**config.mk**
```make
export PLATFORM = asap7
export DESIGN_NAME = byte_unstriping_nlane
export DESIGN_NICKNAME = d
export VERILOG_FILES = /design/src/rtl/byte_unstriping_nlane.sv
export SDC_FILE = /design/constraint.sdc
export NUM_CORES = 1
export LEC_CHECK = 0
export BUFFER_PORTS_ARGS = -buffer_cell BUFx2_ASAP7_75t_R
export CAP_MARGIN = 30
export CORE_AREA = 1 1 23.2 45.4
export CORNER = BC
export CTS_CLUSTER_SIZE = 40
export DETAILED_ROUTE_END_ITERATION = 10
export DIE_AREA = 0 0 24.2 46.4
export HOLD_SLACK_MARGIN = 3.0
export SKIP_LAST_GASP = 1
export SLEW_MARGIN = 5
export SYNTH_ARGS = -nofsm -noshare
export SYNTH_HDL_FRONTEND = slang
export SYNTH_SLANG_ARGS = --single-unit
```
**constraint.sdc**
```tcl
# times in ps, capacitances in fF
create_clock -name clk -period 250 [get_ports clk]
set_clock_uncertainty 10 [all_clocks]
set_input_delay 12.5 -clock clk [delete_from_list [all_inputs] [get_ports clk]]
set_output_delay 12.5 -clock clk [all_outputs]
set_load 3 [all_outputs]
```
**src/rtl/byte_unstriping_nlane.sv**
```systemverilog
// N-lane byte un-striper: per-lane FIFOs absorb lane skew, a round-robin reader restores word order.
// Define UNSTRIPE_ERR_EN to add the sticky overflow_err flags and the out_lane source tag.
module byte_unstriping_nlane #(
    parameter int NUM_LANES = 4,
    parameter int WIDTH     = 32,
    parameter int DEPTH     = 4
) (
    input  logic                           clk,
    input  logic                           reset,
    input  logic [NUM_LANES-1:0]           valid_in,
    input  logic [NUM_LANES*WIDTH-1:0]     lane_in,
    output logic [NUM_LANES-1:0]           lane_ready,
    input  logic                           align,
    input  logic                           out_ready,
    output logic [WIDTH-1:0]               data_out,
    output logic                           valid_out
`ifdef UNSTRIPE_ERR_EN
    ,
    output logic [NUM_LANES-1:0]           overflow_err,
    output logic [$clog2(NUM_LANES)-1:0]   out_lane
`endif
);

    localparam int AW = $clog2(DEPTH);
    localparam int LW = $clog2(NUM_LANES);
    localparam logic [AW:0]   FULL_COUNT = (AW+1)'(DEPTH);
    localparam logic [LW-1:0] LAST_LANE  = LW'(NUM_LANES - 1);

    logic [WIDTH-1:0] mem    [NUM_LANES][DEPTH];
    logic [AW-1:0]    wr_ptr [NUM_LANES];
    logic [AW-1:0]    rd_ptr [NUM_LANES];
    logic [AW:0]      count  [NUM_LANES];
    logic [LW-1:0]    rr;

    logic [NUM_LANES-1:0] push;
    logic [NUM_LANES-1:0] pop;
    logic                 head_valid;
    logic                 load;
    logic                 flush;

    // lane_ready looks only at the pre-edge count, so a same-cycle pop never frees room for a push
    always_comb begin
        flush = reset || align;
        for (int i = 0; i < NUM_LANES; i++) begin
            lane_ready[i] = (count[i] != FULL_COUNT);
        end
        push       = valid_in & lane_ready & {NUM_LANES{~flush}};
        head_valid = (count[rr] != '0);
        load       = head_valid && (!valid_out || out_ready);
        pop        = '0;
        if (load) begin
            pop[rr] = 1'b1;
        end
    end

    always_ff @(posedge clk) begin
        for (int i = 0; i < NUM_LANES; i++) begin
            if (push[i]) begin
                mem[i][wr_ptr[i]] <= lane_in[i*WIDTH +: WIDTH];
            end
        end
    end

    always_ff @(posedge clk) begin
        if (flush) begin
            for (int i = 0; i < NUM_LANES; i++) begin
                wr_ptr[i] <= '0;
                rd_ptr[i] <= '0;
                count[i]  <= '0;
            end
            rr        <= '0;
            valid_out <= 1'b0;
            data_out  <= '0;
        end else begin
            for (int i = 0; i < NUM_LANES; i++) begin
                if (push[i]) begin
                    wr_ptr[i] <= wr_ptr[i] + 1'b1;
                end
                if (pop[i]) begin
                    rd_ptr[i] <= rd_ptr[i] + 1'b1;
                end
                if (push[i] && !pop[i]) begin
                    count[i] <= count[i] + 1'b1;
                end else if (pop[i] && !push[i]) begin
                    count[i] <= count[i] - 1'b1;
                end
            end
            // Strict ordering: rr only advances on a load, so an empty head lane stalls the output
            if (load) begin
                data_out  <= mem[rr][rd_ptr[rr]];
                valid_out <= 1'b1;
                rr        <= (rr == LAST_LANE) ? '0 : rr + 1'b1;
            end else if (out_ready) begin
                valid_out <= 1'b0;
            end
        end
    end

`ifdef UNSTRIPE_ERR_EN
    always_ff @(posedge clk) begin
        if (flush) begin
            overflow_err <= '0;
            out_lane     <= '0;
        end else begin
            overflow_err <= overflow_err | (valid_in & ~lane_ready);
            if (load) begin
                out_lane <= rr;
            end
        end
    end
`endif

endmodule

```
* Word level (Yosys, flattened, before mapping)
Memory sizes are Yosys's and may differ from the RTL's. A register that Yosys moved wholly into a read port is not among the register bits. Index checks and enable logic that the tools add are counted.
Cells by class: add/sub/neg operators 17, order comparisons 11, eq/ne operators 5, muxes and demuxes 97, bitwise operators 24, reduce and logical (&&, ||, !) cells 27
Operator list (number):
- $mux 128 | 4
- $demux 32 s2 | 4
- $mux 32 | 6
- $bmux 32 s2 | 1
- $mux 1 | 57
- $mux 2 | 15
- $mux 3 | 8
- $add 2x1->2 const B | 9
- $or 1x1->1 | 16
- $ge 3x3->1 const B | 5
- $not 2->3 | 5
- $logic_and 1x1->1 | 14
- $add 3x1->3 const B | 4
- $lt 3x1->1 const B | 4
- $ne 3x3->1 const B | 4
- $sub 3x1->3 const B | 4
- $logic_not 1->1 | 9
- $and 4x4->4 | 2
- $mux 4 | 1
- $lt 2x3->1 const B | 1
- $reduce_bool 3->1 | 1
- $demux 1 s2 | 1
- $eq 2x2->1 const B | 1
- $ge 2x1->1 const B | 1
- other kinds (3) | 4
Word-level totals: register bits after elaboration 35, memory bits (writable) 540, bits of input ports 136, output and inout port bits 37, word-level logic and storage cells 188, memories 4
Memories:
- mem | depth 4, width 128, rd ports 1, clocked after memory_dff 1, wr ports 4, RTL line 29 | logic [WIDTH-1:0] mem [NUM_LANES][DEPTH];
- count | depth 4, width 3, rd ports 5, clocked after memory_dff 1, wr ports 4, RTL line 32 | logic [AW:0] count [NUM_LANES];
- rd_ptr | depth 4, width 2, rd ports 5, clocked after memory_dff 1, wr ports 4, RTL line 31 | logic [AW-1:0] rd_ptr [NUM_LANES];
- wr_ptr | depth 4, width 2, rd ports 4, clocked after memory_dff 0, wr ports 4, RTL line 30 | logic [AW-1:0] wr_ptr [NUM_LANES];

* Longest topological paths before layout
Gate-level depths: netlist of the first run.
depth after elaboration 12, gate-level depth with buffers 10, mapped depth without buffers 7

* Least setup slack after synthesis of the first run
Ideal clock, no wire load.
path type register to register, start point register (tool-made name), end point register data_out[27], setup time 10.1 ps, arrival time 220.7 ps, data required time 229.9 ps, slack 9.2 ps, cell stages (with the launch flop) 11, buffers on the path 3, period minus slack after synthesis 240.8 ps, cells stage by stage DFFHQNx1 > BUFx6f > NAND2x1 > BUFx3 > OAI21x1 > BUFx4f > AO211x2 > AND4x1 > AOI211x1 > OR3x1 > OA211x2
RTL lines:
- to (signal assigned) | RTL line 90 | data_out <= mem[rr][rd_ptr[rr]];
- to (decl) | RTL line 15 | output logic [WIDTH-1:0] data_out,

==> results of run 1 <==
## registers in the layout, summed over array words and instances (netlist names), named ones only
register / count
count: 12
mem: 512
data_out: 32
rr: 2
valid_out: 1
rd_ptr: 8
wr_ptr: 8
## per-stage QoR
stage	area (sq um)	TNS [ps]	util, %	hold WS [ps]	std cells
finish	491	-483	50.1	2.88	4283
CTS	481	-314	49.0	-52.7	4177
detailed placement	413	-424	42.2	22.9	3425
global placement	413	-362	42.2	22.8	3425
global route	491	-675	50.1	3.24	4283
floorplan	388	0	-	6.08	2971
## layout make-up
class	count	area share, %
Inverter	156	1.41
Clock inverter	10	0.270
Clock buffer	39	2.88
Sequential cell	577	34.3
Timing Repair Buffer	1195	19.9
Tap cell	328	1.95
Multi-Input combinational cell	1978	39.3
## worst max-delay path by stage
| stage | end | slack [ps] | depth (start not counted) |
|---|---|---|---|
| 2_1_floorplan | data_out[27]$_SDFFE_PP0P_ | 9 | 10 |
| 3_5_place_dp | data_out[5]$_SDFFE_PP0P_ | -15 | 8 |
| 5_1_grt | data_out[4]$_SDFFE_PP0P_ | -24 | 9 |
| 3_3_place_gp | data_out[6]$_SDFFE_PP0P_ | -13 | 10 |
| 6_report | data_out[7]$_SDFFE_PP0P_ | -19 | 9 |
| 4_1_cts | data_out[5]$_SDFFE_PP0P_ | -14 | 9 |
## cells by family after synthesis
| family | after synthesis | share of synthesized area (%) |
|---|---|---|
| buffers and inverters | 416 | 7.04 |
| AND/OR/NAND/NOR | 986 | 22.5 |
| AO/OA/AOI/OAI | 972 | 26.3 |
| flip-flops | 577 | 43.4 |
| XOR/XNOR | 20 | 0.827 |
## worst max-delay path: stages, from the launching register on
cell and delay, ps:
DFFHQNx3 61, BUFx6f 22, OAI21x1 16, BUFx6f 19
BUFx12f 18, AO211x2 21, AND4x1 26, AOI211x1 10
OR3x1 22, OA211x2 25
## report_power, final
| part | switching (mW) | total [mW] | internal, mW |
|---|---|---|---|
| clock network | 1.28 | 3.00 | 1.73 |
| registers | 0.412 | 4.79 | 4.38 |
| logic | 1.22 | 2.95 | 1.73 |
## layout by cell type (no fill, tap or decap), types with 4 or more instances in the layout
| cell | synthesis | routed |
|---|---|---|
| AO21x1 | 592 | 591 |
| AND4x1 | 41 | 35 |
| AND3x2 | 0 | 8 |
| OR2x2 | 42 | 42 |
| INVx1 | 156 | 154 |
| NAND2x1 | 112 | 110 |
| XNOR2x2 | 18 | 18 |
| AO211x2 | 32 | 32 |
| BUFx12 | 0 | 6 |
| OA21x2 | 8 | 8 |
| AND3x1 | 26 | 18 |
| OAI21x1 | 38 | 38 |
| AND2x2 | 24 | 23 |
| BUFx12f | 0 | 9 |
| BUFx24 | 0 | 29 |
| AOI211x1 | 32 | 32 |
| BUFx6f | 12 | 65 |
| AND5x1 | 4 | 4 |
| NOR2x1 | 524 | 523 |
| BUFx4f | 2 | 6 |
| BUFx3 | 38 | 151 |
| OA211x2 | 258 | 258 |
| DFFHQNx1 | 577 | 575 |
| BUFx16f | 0 | 5 |
| OR3x1 | 204 | 203 |
| BUFx2 | 208 | 961 |
| AND4x2 | 0 | 6 |
## routing by layer
metal  global-route usage (%)  share of wire (%)  vias up
M7                          0                  0        -
M6                          0                  0        0
M5                       1.18                1.3        0
M4                       1.96                9.4       93
M3                       19.4                 44     1587
M2                       28.4                 45    16800
M1                          -                  -    12100
## timing repair
item                                   CTS  global route
resized for setup                       16            28
setup endpoints to repair               39            40
hold buffers                           698            89
setup buffers                            4            11
pin swaps                               17            40
gates cloned                             1             6
endpoints found under the hold margin  533            84
==> impl_metrics.json, run 1 <==
{
  "via_per_inst": 7.15,
  "place_ws_ps": -15.2,
  "ys_top_cells_by_area": "DFFHQNx1, AO21x1, NOR2x1",
  "wl_um": 10200,
  "grt_overflow": 0,
  "antenna_cells": 0,
  "critPathKind": "reg -> reg",
  "setup_violations": 32,
  "synth_top_cell_area_share_pct": 43.4,
  "ys_ff_latch": 577,
  "design.die.area_sq_um": 1120,
  "worstReg2RegEnd": "data_out[7]$_SDFFE_PP0P_",
  "vias": 30600,
  "irDropWorstVdd_mv": 10.2,
  "slew_headroom_pct": 65.4,
  "synth_most_common_cell": "AO21x1",
  "grt_pass1_vias": 26700,
  "async_flop_share_pct": 0,
  "syn_to_final_growth_pct": 26.5,
  "violations": "setup timing",
  "finalWeightedCongestion": 0.603,
  "drt-pass1-iter-count": 4,
  "path_clk_slew_ps": 18,
  "crit_arrival_ps": 321,
  "seqCellArea_sq_um": 168,
  "multiInputGateArea_sq_um": 193,
  "yosysSeqAreaShare_pct": 43.4,
  "syn_nets": 3107,
  "wl_m4_um": 962,
  "maxSlewViolCount": 0,
  "worstHoldEndpoint": "wr_ptr[1][0]$_SDFFCE_PN0P_",
  "wl_m2_um": 4600,
  "r2r_cells": 9,
  "hold_depth": 6,
  "worstHoldPathType": "in -> reg",
  "fp.dieH_um": 46.4,
  "ys.flop_type": "DFFHQNx1",
  "hp-start": "valid_in[1]",
  "rsz0062_at_grt": "true",
  "wl_per_cell_um": 2.38,
  "cts_buffer_depth": 3,
  "start_kind": "flip-flop",
  "fmax_mhz": 3720,
  "finalPower_mw": 10.7,
  "drtAntennaViolNets": 0,
  "yosysWarnings": 1,
  "die_x_um": 24.2,
  "drc": 0,
  "status": "complete, but fails checks",
  "clock-root-buffer": "BUFx16f",
  "grt_pass1_wl_um": 15100,
  "htreeDepth": 1,
  "tightestPinTransition_ps": 111,
  "leakage_nw": 332,
  "cp_max_fo": 11,
  "worstSetupEndpointType": "flip-flop",
  "syn_area_sq_um": 388,
  "avgSynthCellArea_sq_um": 0.131,
  "min_period_ps": 269,
  "synth_cell_types": 34,
  "synthTopCellsByCount": "AO21x1, DFFHQNx1, NOR2x1",
  "drv_cap": 0,
  "route.m3.wl_um": 4520,
  "io_pins": 173,
  "core_area_sq_um": 980,
  "drive_above_1_share_pct": 41.9,
  "rows": 164,
  "period_share_pct": 108,
  "cellPowerDensity_nw_per_um2": 21900,
  "hpwlAfterDp_um": 7290,
  "synth_largest_area_cell": "DFFHQNx1",
  "io_buffers": 172,
  "first_iter_violations": 682,
  "hold_violations": 0,
  "grt_max_degree": 63,
  "clk_latency_ps": 71,
  "grt_usage_pct": 10.4,
  "tritoncts": "done",
  "fin_nets": 4071,
  "syn_inst": 2971,
  "num-fill-cells": 4848,
  "start_util_pct": 39.6,
  "clock_sinks": 577,
  "required_ps": 302,
  "finalWorstSetupSlack_ps": -19.1,
  "cts_made_buffers": 27,
  "reg2reg_slack_ps": -19
}
(Power assumes the default switching activity.)
==> inputs of run 2 (changes only) <==
- ABC_AREA: unset -> 1
- CAP_MARGIN: 30 -> unset
- CORE_AREA: 1 1 23.2 45.4 -> 1 1 23.3 45.6
- DIE_AREA: 0 0 24.2 46.4 -> 0 0 24.3 46.6
==> run 2 against run 1 <==
  * The flow still finishes with violations (setup timing)
  * Global-route usage up 0.60 points
  * Setup slack better by 2.0 ps
  * Fmax up 0.75%
  * First-iteration DRC count down 27%
  * Combinational power down 14%
  * Critical endpoint is now data_out[24]$_SDFFE_PP0P_
  * Highest routed layer unchanged
  * Via count down 1.8%
  * Power down 6.0%
  * Clock-buffer cell count up 2
  * Routed wire length up 3.2%
  * Final area down 0.34%
==> impl_metrics.json, run 2 <==
{
  "clock_sinks": 577,
  "fin_nets": 4193,
  "syn_area_sq_um": 392,
  "cellPowerDensity_nw_per_um2": 20700,
  "start_kind": "flip-flop",
  "synth_largest_area_cell": "DFFHQNx1",
  "grt_pass1_vias": 27700,
  "synth_most_common_cell": "AO21x1",
  "pwr-share-clk_pct": 28.9,
  "htreeDepth": 1,
  "cts_buffer_depth": 3,
  "cts_made_buffers": 27,
  "largest_reg_flops": 512,
  "synth_cell_types": 33,
  "p_sw_mw": 2.68,
  "grt_overflow": 0,
  "hpwlAfterDp_um": 7230,
  "path_clk_slew_ps": 15,
  "grt_pass1_wl_um": 15600,
  "io_pins": 173,
  "fp.dieH_um": 46.6,
  "wl_per_cell_um": 2.39,
  "drv_cap": 0,
  "async_flop_share_pct": 0,
  "sw_frac_of_total_pct": 26.5,
  "syn_nets": 3245,
  "grt_usage_pct": 11.0,
  "slew_headroom_pct": 59.9,
  "grtUsagem2_pct": 22.8,
  "ys.flop_type": "DFFHQNx1",
  "drive_above_1_share_pct": 43.7,
  "finalWorstSetupSlack_ps": -17.1,
  "antenna_cells": 0,
  "ys_top_cells_by_area": "DFFHQNx1, AO21x1, OA21x2",
  "syn_to_final_growth_pct": 24.8,
  "ys_ff_latch": 577,
  "cp_max_fo": 44,
  "violations": "setup timing",
  "rows": 164,
  "gr-usage-m3_pct": 27.0,
  "clk_latency_ps": 70,
  "finalWeightedCongestion": 0.561,
  "internal_power_mw": 7.42,
  "yosysWarnings": 1,
  "yosysSeqAreaShare_pct": 42.9,
  "post-route-util_pct": 49.6,
  "setup_violations": 9,
  "vias": 30100,
  "grt.busiest_layer": "M3",
  "io_buffers": 172,
  "seq_power_share_pct": 45.8,
  "hold_slack_ps": 8.06,
  "period_share_pct": 107,
  "clock-root-buffer": "BUFx16f",
  "first_iter_violations": 496,
  "dp_cells": 3556,
  "design.die.area_sq_um": 1130,
  "worstHoldPathType": "in -> reg",
  "syn_inst": 3109,
  "via_per_inst": 6.82,
  "start_util_pct": 39.8,
  "grt_max_degree": 50,
  "wl_um": 10500,
  "die_x_um": 24.3,
  "status": "complete, but fails checks",
  "drc": 0,
  "leakage_nw": 331,
  "layout_commonest_cell": "BUFx2",
  "tightestPinTransition_ps": 128,
  "place_ws_ps": 2.58,
  "synth_top_cell_area_share_pct": 42.9,
  "worstSetupEndpointType": "flip-flop",
  "tritoncts": "done",
  "min_period_ps": 267,
  "layout_common_cells": "BUFx2, AO21x1, DFFHQNx1",
  "critPathKind": "reg -> reg",
  "crit_arrival_ps": 316,
  "combPwrFrac_pct": 25.3,
  "hold_violations": 0,
  "drt-pass1-iter-count": 4,
  "required_ps": 299,
  "core_area_sq_um": 985,
  "synthTopCellsByCount": "AO21x1, DFFHQNx1, OA21x2",
  "irDropWorstVdd_mv": 8.22,
  "maxSlewViolCount": 0,
  "fmax_mhz": 3740,
  "drtAntennaViolNets": 0,
  "m4_usage_pct": 1.12,
  "avgSynthCellArea_sq_um": 0.126,
  "finalNonFillerCells": 4405
}
run 2: timing repair:
action,CTS,global route
gates resized for setup,0,21
endpoints found under the hold margin,550,91
setup buffers,0,9
endpoints found under the setup margin,0,54
hold buffers,722,71
run 2: area by class of cell:
| cell class | count | area, sq um |
|---|---|---|
| fill | 5327 | 496 |
| clock buffer | 41 | 14.0 |
| multi-input combinational | 2053 | 193 |
| sequential | 577 | 168 |
| clock inverter | 8 | 0.656 |
| inverter | 255 | 11.3 |
| tap | 328 | 9.56 |
| timing repair buffer | 1143 | 91.8 |
run 2: metal layers:
| metal | wire length [um] | vias to the layer above |
|---|---|---|
| M1 | - | 12100 |
| M2 | 3860 | 16700 |
| M3 | 5940 | 1101 |
| M4 | 551 | 123 |
| M5 | 187 | 0 |
| M6 | 0 | 0 |
| M7 | 0 | - |
run 2: logic make-up (layout without fill, tap and decap cells):
logic type	count (synthesis)	count (layout)	share of synthesized area, %
buf+inv	479	1447	7.90
simple gates	768	768	17.7
xor+xnor	3	3	0.123
flops	577	577	42.9
compound gates	1282	1282	31.3
run 2: worst paths after layout:
| check | from | end | slack, ps | cells after the start |
|---|---|---|---|---|
| max reg2reg | flip-flop | data_out[24]$_SDFFE_PP0P_ | -17 | 8 |
| min | valid_in[2] | wr_ptr[2][1]$_SDFFCE_PN0P_ | 8 | 7 |
| min reg2reg | count[1][1]$_SDFFCE_PN0P_ | count[1][1]$_SDFFCE_PN0P_ | 28 | 1 |
| max | flip-flop | data_out[24]$_SDFFE_PP0P_ | -17 | 8 |
run 2: power groups by stage:
stage          Combinational (mW)  Clock, mW  Sequential, mW
3_5_place_dp                 2.22          0            4.74
3_3_place_gp                 2.22          0            4.74
5_1_grt                      2.66       3.03            4.65
4_1_cts                      2.51       2.95            4.63
2_1_floorplan                1.87          0            4.71
6_report                     2.55       2.92            4.62
run 2: metrics by stage:
stage / setup TNS, ps / area (sq um) / total power [mW]
2_1_floorplan: 0 / 392 / 6.58
3_3_place_gp: 0 / 415 / 6.96
3_5_place_dp: 0 / 415 / 6.97
4_1_cts: 0 / 482 / 10.1
5_1_grt: -24.5 / 489 / 10.3
6_report: -78.2 / 489 / 10.1
run 2: worst max-delay path, cell delays in order, from the launching register on:
cell and delay, ps:
DFFHQNx3 61, BUFx6f 24, BUFx6f 20, AO21x1 31
AO21x1 16, AND2x2 15, AO21x1 14, OA21x2 17
AOI21x1 8
